### src/rtl/wieg_pkg.sv
// wieg_pkg: state encoding and default thresholds shared by the cradle controller.
package wieg_pkg;
  typedef enum logic [2:0] {RUST, OPSTART, WIEGEN, AFBOUW, FOUT} state_t;
  localparam int N_GELIJK_DEF = 4;
  localparam int N_DAAL_DEF = 2;
  localparam int N_AFBOUW_DEF = 8;
  localparam int N_ERR_DEF = 3;
endpackage

### src/rtl/wieg_teller.sv
// wieg_teller: saturating event counter; last flags the increment that reaches N.
module wieg_teller #(
  parameter int N = 4
) (
  input  logic clk,
  input  logic reset,
  input  logic clr,
  input  logic inc,
  output logic last
);
  localparam int W = $clog2(N + 1);
  logic [W-1:0] cnt_q, cnt_d;
  always_comb cnt_d = clr ? '0 : (inc && cnt_q != W'(N)) ? cnt_q + 1'b1 : cnt_q;
  assign last = inc && cnt_q >= W'(N - 1);
  always_ff @(posedge clk or negedge reset)
    if (!reset) cnt_q <= '0;
    else cnt_q <= cnt_d;
endmodule

### src/rtl/wieg_sturing.sv
// wieg_sturing: cradle rocking controller driven by stress-trend strobes.
module wieg_sturing
  import wieg_pkg::*;
#(
  parameter int N_GELIJK = N_GELIJK_DEF,
  parameter int N_DAAL = N_DAAL_DEF,
  parameter int N_AFBOUW = N_AFBOUW_DEF,
  parameter int N_ERR = N_ERR_DEF
) (
  input  logic       clk,
  input  logic       reset,
  input  logic       clk4,
  input  logic       start,
  input  logic       gedaald,
  input  logic       gelijk,
  input  logic       error,
  output logic [1:0] stand,
  output logic       motor_aan,
  output logic       klaar,
  output logic       fout
);
  state_t     state_q;
  logic [1:0] stand_q;
  logic       motor_q, klaar_q, fout_q;
  logic       in_w, in_a, e, d, g, r;
  logic       err_last, daal_last, gel_last, afb_last;
  // Strobe decode with priority error > gedaald > gelijk > rose.
  assign in_w = state_q == WIEGEN;
  assign in_a = state_q == AFBOUW;
  assign e = clk4 && error;
  assign d = clk4 && !error && gedaald;
  assign g = clk4 && !error && !gedaald && gelijk;
  assign r = clk4 && !error && !gedaald && !gelijk;
  wieg_teller #(.N(N_ERR)) u_err (
    .clk(clk), .reset(reset), .clr(!(in_w || in_a) || (clk4 && !error)),
    .inc((in_w || in_a) && e), .last(err_last)
  );
  wieg_teller #(.N(N_DAAL)) u_daal (
    .clk(clk), .reset(reset), .clr(!in_w || g || r || daal_last),
    .inc(in_w && d), .last(daal_last)
  );
  wieg_teller #(.N(N_GELIJK)) u_gelijk (
    .clk(clk), .reset(reset), .clr(!in_w || d || r || gel_last),
    .inc(in_w && g), .last(gel_last)
  );
  wieg_teller #(.N(N_AFBOUW)) u_afbouw (
    .clk(clk), .reset(reset), .clr(!in_a || afb_last),
    .inc(in_a && (d || g)), .last(afb_last)
  );
  always_ff @(posedge clk or negedge reset) begin
    if (!reset) begin
      state_q <= RUST;
      stand_q <= 2'd0;
      motor_q <= 1'b0;
      klaar_q <= 1'b0;
      fout_q  <= 1'b0;
    end else begin
      klaar_q <= 1'b0;
      case (state_q)
        RUST: if (start) begin
          state_q <= OPSTART;
          stand_q <= 2'd2;
          motor_q <= 1'b1;
        end
        OPSTART: if (clk4) state_q <= WIEGEN;
        WIEGEN: begin
          if (err_last) begin
            state_q <= FOUT;
            stand_q <= 2'd0;
            motor_q <= 1'b0;
            fout_q  <= 1'b1;
          end else if (daal_last) begin
            if (stand_q > 2'd1) stand_q <= stand_q - 2'd1;
            else state_q <= AFBOUW;
          end else if (gel_last) stand_q <= (stand_q == 2'd3) ? 2'd3 : stand_q + 2'd1;
          else if (r) stand_q <= 2'd3;
        end
        AFBOUW: begin
          if (err_last) begin
            state_q <= FOUT;
            stand_q <= 2'd0;
            motor_q <= 1'b0;
            fout_q  <= 1'b1;
          end else if (afb_last) begin
            state_q <= RUST;
            stand_q <= 2'd0;
            motor_q <= 1'b0;
            klaar_q <= 1'b1;
          end else if (r) begin
            state_q <= WIEGEN;
            stand_q <= 2'd2;
          end
        end
        FOUT: if (start) begin
          state_q <= RUST;
          fout_q  <= 1'b0;
        end
        default: state_q <= RUST;
      endcase
    end
  end
  assign stand = stand_q;
  assign motor_aan = motor_q;
  assign klaar = klaar_q;
  assign fout = fout_q;
endmodule

### config.mk
export PLATFORM = ihp-sg13g2
export DESIGN_NAME = wieg_sturing
export DESIGN_NICKNAME = d
export VERILOG_FILES = /design/src/rtl/wieg_pkg.sv /design/src/rtl/wieg_teller.sv /design/src/rtl/wieg_sturing.sv
export SDC_FILE = /design/constraint.sdc
export NUM_CORES = 1
export LEC_CHECK = 0
export BUFFER_PORTS_ARGS = -buffer_cell sg13g2_buf_2
export CAP_MARGIN = 25
export CORE_AREA = 17 17 80 83
export CTS_CLUSTER_DIAMETER = 100
export DETAILED_ROUTE_END_ITERATION = 10
export DIE_AREA = 0 0 97 100
export PLACE_DENSITY = 0.78
export SYNTH_ARGS = -nofsm -noshare
export SYNTH_HDL_FRONTEND = slang
export SYNTH_SLANG_ARGS = --single-unit
### constraint.sdc
create_clock -name clk -period 2.12 [get_ports clk]
set_clock_uncertainty 0.15 [all_clocks]
set_input_delay 0.636 -clock clk [delete_from_list [all_inputs] [get_ports clk]]
set_output_delay 0.636 -clock clk [all_outputs]
set_load 0.02 [all_outputs]
==> flow_summary.yaml, run 1 <==
outcome:
  status: "completed"
clock_network:
  post_cts_resized: 0
  cts_sinks: 19
  htreeDepth: 2
  clk_latency_ps: 180
  clk_path_buf_depth: 2
  root_buffer: "buf_2"
  cts_buffers: 5
  cts_tree: "done"
  post-cts-setup-buffers: 0
  cts_hold_buffers: 0
  path_clk_slew_ps: 60
power_and_ir_drop:
  p_leak_nw: 113.3
  pwr-share-seq: 0.567
  power_switching_mw: 0.3272
  power_mw: 1.132
  power.internal_mw: 0.8044
  vdd_drop_max_v: 0.005013
  switching_share: 0.2891
  p_per_area_nw_per_um2: 533.6
  power_frac_comb: 0.326
  pwr-share-clk: 0.108
setup_path:
  crit_path_start_kind: "primary input"
  cp.arrival_ps: 1600
  required_ps: 2040
  rrSetupSlack_ps: 660
  cp-end-kind: "register"
  critPathMaxFanout: 8
  worstSetupPathType: "in2reg"
flow_run:
  cap_violations: 0
logic_synthesis:
  netlist_area_sq_um: 1934
  synth_comb_area_leader: "simple AND/OR/NAND/NOR gates"
  synth-simple-area-share: 0.3011
  avgSynthCellArea_sq_um: 15.47
  ys_types: 26
  syn_nets: 132
  muxShareOfSynthArea: 0.02814
  synth_seq_area_share: 0.4812
  synth_compound_area_frac: 0.1501
  ys_warn_count: 1
  synth.largest_area_cell: "dfrbpq_1"
  synth_seq_cells: 19
  synth_top_area_frac: 0.4812
  synth_ff_type: "dfrbpq_1"
  synthTopCellsByArea: "dfrbpq_1 48%, a21oi_1 7.5%, nor2_1 5.6%"
  syn_inst: 125
  synth_xor_area_frac: 0.007505
placement:
  numPortBuffers: 11
  dpl.cell_count: 141
  gp_congestion: 0.4711
  dp_hpwl_microns: 2495
  place_area_sq_um: 2070
layout:
  drive_gt1_frac: 0.1361
  final_common_cell: "dfrbpq_1"
  layout.nets: 155
  area_delta_synth_final_pct: 9.662
  n_antenna_cell: 0
  postLayoutCellArea_sq_um: 2121
  layout_common_cells: "19 x dfrbpq_1, 16 x a21oi_1, 16 x buf_2"
  final_cell_count_no_fill: 147
floorplan:
  core_sq_um: 3774
  die-width_microns: 97
  start_util: 0.5125
  fp.dieH_microns: 100
  nWellTaps: 0
  dieArea_sq_um: 9700
  ioPinCount: 12
  placementRows: 16
timing:
  worst_slew_pin_slew_ps: 270.8
  rsz0062_at_grt: "false"
  tns_ps: 0
  slew-limit-headroom: 0.8920
  fin_crit_ps: 1679
  min_period_over_period: 0.7920
  slew_violations: 0
  setup_viol: 0
  finalHoldWorstSlack_ps: 141.7
  fmax_ghz: 0.5956
  hold_viol_final: 0
  drv_fanout: 0
global_routing:
  grt_first_pass_wirelength_microns: 5392
  grt_pass1_vias: 936
  track_usage: 0.05215
  grt_max_degree: 9
  antenna_found_initial: 0
  grt_overflow_total: 0
route:
  drt-pass1-iter-count: 4
  drc: 0
  drt_iter0_markers: 80
  vias: 937
  ant_nets: 0
  wl_microns: 3176
  post_drt_wl_per_cell_microns: 21.61
  vias_per_cell: 6.374
worst_hold_path:
  hold_class: "reg2reg"
worst max-delay path, cell delays in order:
cell,delay (ps)
buf_2,80
nand2b_2,120
buf_1,140
nor3_1,120
nor3_1,100
nor4_2,220
mux2_1,200
final cells by class:
cell class | instances | area [sq um]
sequential | 19 | 930.8
clock buffer | 5 | 45.36
multi-input combinational | 95 | 941.7
inverter | 10 | 54.43
timing repair buffer | 17 | 143.3
fill | 201 | 1653
clock inverter | 1 | 5.443
flip-flops by register name (all words and copies together), names as in the netlist:
register        count
fout                1
klaar               1
u_err.cnt_q         2
u_daal.cnt_q        2
stand               2
state_q             3
u_afbouw.cnt_q      4
motor_aan           1
u_gelijk.cnt_q      3
power by group through the flow:
stage          clock network, mW  logic, mW  registers, mW
4_1_cts                    0.128      0.369          0.642
3_5_place_dp                   0      0.368          0.649
6_report                   0.122      0.369          0.641
3_3_place_gp                   0      0.361          0.645
2_1_floorplan                  0      0.263          0.652
5_1_grt                    0.144      0.417          0.648
synthesized netlist by cell type (2+ instances only):
master    count
a21o_1        2
and3_1        2
or2_1         3
nand2_1       2
or4_1         2
mux2_1        3
nor3_1       10
nor2b_2       2
a21oi_1      16
nor2_1       15
nand4_1       2
inv_1        10
nand3_1       5
dfrbpq_1     19
nand2b_1      7
o21ai_1      10
a221oi_1      2
nor2b_1       5
through the flow:
step | setup WS, ps | utilization
finish | 441.0 | 0.5620
global route | 393.8 | 0.5620
CTS | 477.9 | 0.5620
detailed placement | 265.2 | 0.5486
global placement | 281.8 | 0.5486
floorplan | 413.1 | -
metal layers:
layer   wire (microns)  share of wire  GRT usage
Metal4              76          0.024          0
Metal3            1470           0.46    0.08204
Metal5               0              0          0
Metal2            1630           0.51     0.1343
final timing paths:
check / startpoint / to / depth (start not counted)
max in group asynchronous: reset / klaar / 2
hold reg to reg: u_daal.cnt_q[1] / u_daal.cnt_q[1] / 1
min in group asynchronous: reset / u_afbouw.cnt_q[2] / 1
setup / recovery: error / stand[1] / 7
setup reg to reg: state_q[1] / state_q[0] / 5
hold / removal: u_daal.cnt_q[1] / u_daal.cnt_q[1] / 1
cell families (layout without fill, tap and decap cells):
family / after synthesis / in the layout
compound gates: 30 / 30
xor+xnor: 1 / 1
buf+inv: 11 / 33
flops: 19 / 19
mux: 3 / 3
simple gates: 61 / 61
Power figures use the tool's default switching activity.
==> run 2, diff against run 1 <==
- clock period: 2.12 -> 1.6 ns (I/O delays scaled with it)
==> run 2 against run 1 <==
- power increased by 36%
- sequential share of layout area shrank 1.5 points
- wire length grew 12%
- global-route usage rose by 0.69 points
- sequential power rose by 32%
- critical path depth down 1
- via count rose by 5.7%
- non-clock buffer count up 10
- final area rose by 3.5%
- clock-buffer cell count unchanged
- final cell count is 6.8% higher
- worst setup slack got worse by 300 ps
- critical path type unchanged
==> flow_summary.yaml, run 2 (synthesized netlist as in run 1, its figures left out) <==
outcome:
  status: "completed"
clock_network:
  post_cts_resized: 0
  path_clk_slew_ps: 60
  htreeDepth: 2
  clk_path_buf_depth: 2
  post-cts-setup-buffers: 0
  clk_latency_ps: 190
  cts_buffers: 5
  cts_sinks: 19
  cts_hold_buffers: 0
  root_buffer: "buf_2"
  cts_tree: "done"
global_routing:
  grtUsagemetal4: 0.002131
  track_usage: 0.05906
  grtUsagemetal2: 0.1577
  grt_pass1_vias: 1024
  grt_first_pass_wirelength_microns: 6076
  grt_overflow_total: 0
  grt_max_degree: 9
  use_metal3: 0.08735
  antenna_found_initial: 0
  busiest_layer: "Metal2"
route:
  ant_nets: 0
  wl_microns: 3554
  post_drt_wl_per_cell_microns: 22.64
  drt-pass1-iter-count: 4
  vias: 990
  vias_per_cell: 6.306
  drc: 0
  drt_iter0_markers: 70
floorplan:
  nWellTaps: 0
  placementRows: 16
  dieArea_sq_um: 9700
  die-width_microns: 97
  start_util: 0.5125
  ioPinCount: 12
  core_sq_um: 3774
  fp.dieH_microns: 100
layout:
  multi_input_area_sq_um: 941.7
  nFillCells: 213
  ff_latch_area_sq_um: 930.8
  layout_common_cells: "19 x dfrbpq_1, 17 x buf_2, 16 x a21oi_1"
  postLayoutCellArea_sq_um: 2195
  layout.nets: 165
  n_antenna_cell: 0
  drive_gt1_frac: 0.1338
  final_common_cell: "dfrbpq_1"
  area_delta_synth_final_pct: 13.51
  top_regs: "u_afbouw.cnt_q: 4 flops, state_q: 3 flops, u_gelijk.cnt_q: 3 flops"
  largest-register: "u_afbouw.cnt_q"
  largest_register_ffs: 4
timing:
  fin_crit_ps: 1464
  setup_viol: 0
  slew_violations: 0
  drv_fanout: 0
  rsz0062_at_grt: "false"
  hold_viol_final: 0
  worst_slew_pin_slew_ps: 256.8
  fmax_ghz: 0.6831
  slew-limit-headroom: 0.8976
  min_period_over_period: 0.9149
setup_path:
  worstSetupPathType: "in2reg"
  crit_path_start_kind: "primary input"
  required_ps: 1530
  cp.arrival_ps: 1390
  critPathMaxFanout: 6
  cp-end-kind: "register"
power_and_ir_drop:
  p_per_area_nw_per_um2: 702.7
  vdd_drop_max_v: 0.004890
  p_leak_nw: 106.6
  power_mw: 1.543
placement:
  place_area_sq_um: 2145
  dp_hpwl_microns: 2857
  numPortBuffers: 11
  gp_congestion: 0.4706
flow_run:
  cap_violations: 0
worst_hold_path:
  hold_class: "reg2reg"
[run 2: cell count changes in the layout (fill, tap and decap cells not counted), sizes merged]
| cell | previous run | this run |
|---|---|---|
| buf | 22 | 32 |
[run 2: final timing paths]
path	startpoint	endpoint	slack, ps	depth (start not counted)
max reg2reg	state_q[1]	state_q[0]	230	5
max in group asynchronous	reset	u_daal.cnt_q[1]	680	2
min reg2reg	u_daal.cnt_q[1]	u_daal.cnt_q[1]	150	1
min	u_daal.cnt_q[1]	u_daal.cnt_q[1]	150	1
max	error	stand[0]	140	6
min in group asynchronous	reset	state_q[0]	370	1
[run 2: area by class of cell]
class / instances / share of cell area
Sequential cell: 19 / 0.4240
Clock buffer: 5 / 0.02066
Timing Repair Buffer: 27 / 0.09917
Multi-Input combinational cell: 95 / 0.4289
Inverter: 10 / 0.02479
Clock inverter: 1 / 0.002479
[run 2: critical path: stages]
cell,delay [ps]
buf_2,80
nand2b_2,150
a221oi_1,140
nor3_1,140
nor4_2,200
mux2_1,200
[run 2: power by group]
group          switching [mW]  internal (mW)
logic                   0.301          0.234
clock network          0.0974         0.0639
registers              0.0627          0.783
[run 2: metal layers]
layer   wire length (microns)  vias to the layer above
Metal5                      0                        -
Metal2                   1882                      451
Metal3                   1541                       21
Metal1                      -                      518
Metal4                    130                        0
[run 2: through the flow]
step	std cells	setup TNS (ps)	hold WS, ps	utilization	worst slack (ps)
final	157	0	151.9	0.5817	136.2
after global routing	157	0	167.6	0.5817	88.11
after CTS	157	0	153.7	0.5817	153.7
after detailed placement	151	-158.6	136.3	0.5683	-58.65
after global placement	151	0	125.5	0.5683	27.48
after floorplan	125	0	110.0	-	49.13
==> run 3, diff against run 2 <==
- ABC_CLOCK_PERIOD_IN_PS: unset -> 1600
- REMOVE_ABC_BUFFERS: unset -> 1
- SLEW_MARGIN: unset -> 10
==> run 3 against run 2 <==
- wire length down 1.0%
- utilization down 0.43 points
- combinational power down 3.7%
- power down 0.48%
- sequential power up 0.5%
- clock power up 6%
- critical endpoint unchanged
- largest cell class unchanged
==> flow_summary.yaml, run 3 (synthesized netlist as in run 1, its figures left out) <==
power_and_ir_drop:
  vdd_drop_max_v: 0.003455
  p_leak_nw: 105.5
  p_per_area_nw_per_um2: 704.6
placement:
  numPortBuffers: 11
  post-place-ws_ps: -20.71
  gp_congestion: 0.4751
  dp_hpwl_microns: 2771
clock_network:
  cts_tree: "done"
  clk_path_buf_depth: 2
  clk_latency_ps: 190
  cts_sinks: 19
  post_cts_resized: 0
  htreeDepth: 2
  path_clk_slew_ps: 60
  cts_hold_buffers: 0
  post-cts-setup-buffers: 0
  cts_buffers: 5
  root_buffer: "buf_2"
route:
  vias: 963
  ant_nets: 0
  post_drt_wl_per_cell_microns: 22.69
  drt-pass1-iter-count: 4
  drt_iter0_markers: 106
  drc: 0
  wl_microns: 3517
  vias_per_cell: 6.213
layout:
  fin_util: 0.5774
  nFillCells: 223
  largest_register_ffs: 4
  area_delta_synth_final_pct: 12.66
  top_regs: "u_afbouw.cnt_q: 4 flops, state_q: 3 flops, u_gelijk.cnt_q: 3 flops"
  final_common_cell: "dfrbpq_1"
  drive_gt1_frac: 0.1290
  largest-register: "u_afbouw.cnt_q"
  layout_common_cells: "19 x dfrbpq_1, 16 x a21oi_1, 16 x buf_2"
  n_antenna_cell: 0
  layout.nets: 163
floorplan:
  core_sq_um: 3774
  placementRows: 16
  dieArea_sq_um: 9700
  fp.dieH_microns: 100
  nWellTaps: 0
  die-width_microns: 97
  ioPinCount: 12
  start_util: 0.5125
setup_path:
  worstSetupPathType: "in2reg"
  critPathMaxFanout: 6
  cp-end-kind: "register"
  path_cells: "buf_2 -> nand2b_2 -> a221oi_1 -> nor3_1 -> nor4_2 -> mux2_1"
  cp_slowest_cell: "nor4_2"
  required_ps: 1530
  worst-path-stages: 6
  max_stage_delay_ps: 200
  cp.arrival_ps: 1350
  critPathBufInv: 1
  ff2ff_path_depth: 5
  rrSetupSlack_ps: 190
  crit_path_start_kind: "primary input"
  path_delay_family: "simple AND/OR/NAND/NOR gates"
global_routing:
  grt_overflow_total: 0
  busiest_layer: "Metal2"
  grt_first_pass_wirelength_microns: 6069
  grt_pass1_vias: 1017
  track_usage: 0.05873
  grt_max_degree: 9
  use_metal3: 0.08393
  antenna_found_initial: 0
  grtUsagemetal4: 0.002131
  grtUsagemetal2: 0.1609
timing:
  drv_fanout: 0
  slew_violations: 0
  fin_crit_ps: 1423
  finalHoldWorstSlack_ps: 140.7
  worst_slew_pin_slew_ps: 238.3
  fmax_ghz: 0.7030
  hold_viol_final: 0
  min_period_over_period: 0.8891
  slew-limit-headroom: 0.9050
  rsz0062_at_grt: "false"
  worst_slack_ps: 177.5
  setup_viol: 0
outcome:
  status: "completed"
worst_hold_path:
  whs_path_depth: 1
  hold_class: "reg2reg"
flow_run:
  cap_violations: 0
run 3: cell types whose count changed in the layout (fill, tap and decap cells not counted), sizes merged:
cell  change
buf       -2
run 3: path summary, 6_finish.rpt:
path | end | from
worst max-delay path | stand[0] | error
min in group asynchronous | state_q[0] | reset
worst min register to register | u_daal.cnt_q[1] | u_daal.cnt_q[1]
worst max register to register | state_q[0] | state_q[1]
worst min-delay path | u_daal.cnt_q[1] | u_daal.cnt_q[1]
max in group asynchronous | u_gelijk.cnt_q[0] | reset
run 3: power by group:
part | switching, mW | internal [mW]
registers | 0.0678 | 0.782
logic | 0.284 | 0.231
clock network | 0.105 | 0.0641
total | 0.458 | 1.08
run 3: per-layer routing:
| layer | share of wire | up-vias | wire length (microns) |
|---|---|---|---|
| Metal1 | - | 515 | - |
| Metal3 | 0.44 | 20 | 1558 |
| Metal4 | 0.021 | 0 | 75 |
| Metal2 | 0.54 | 428 | 1883 |
| Metal5 | 0 | - | 0 |
run 3: final cells by class:
class | instances | area [sq um] | area share
clock buffers | 5 | 45.36 | 0.02082
clock inverters | 1 | 5.443 | 0.002498
inverters | 10 | 54.43 | 0.02498
multi-input cells | 95 | 941.7 | 0.4321
flip-flops and latches | 19 | 930.8 | 0.4271
repair buffers | 25 | 201.4 | 0.09242
run 3: metrics by stage:
step | area, sq um | TNS [ps] | power (mW) | cells
6_report | 2179 | 0 | 1.535 | 155
4_1_cts | 2179 | 0 | 1.542 | 155
3_3_place_gp | 2128 | 0 | 1.352 | 149
3_5_place_dp | 2128 | -36.36 | 1.376 | 149
5_1_grt | 2179 | 0 | 1.639 | 155
2_1_floorplan | 1927 | 0 | 1.208 | 124
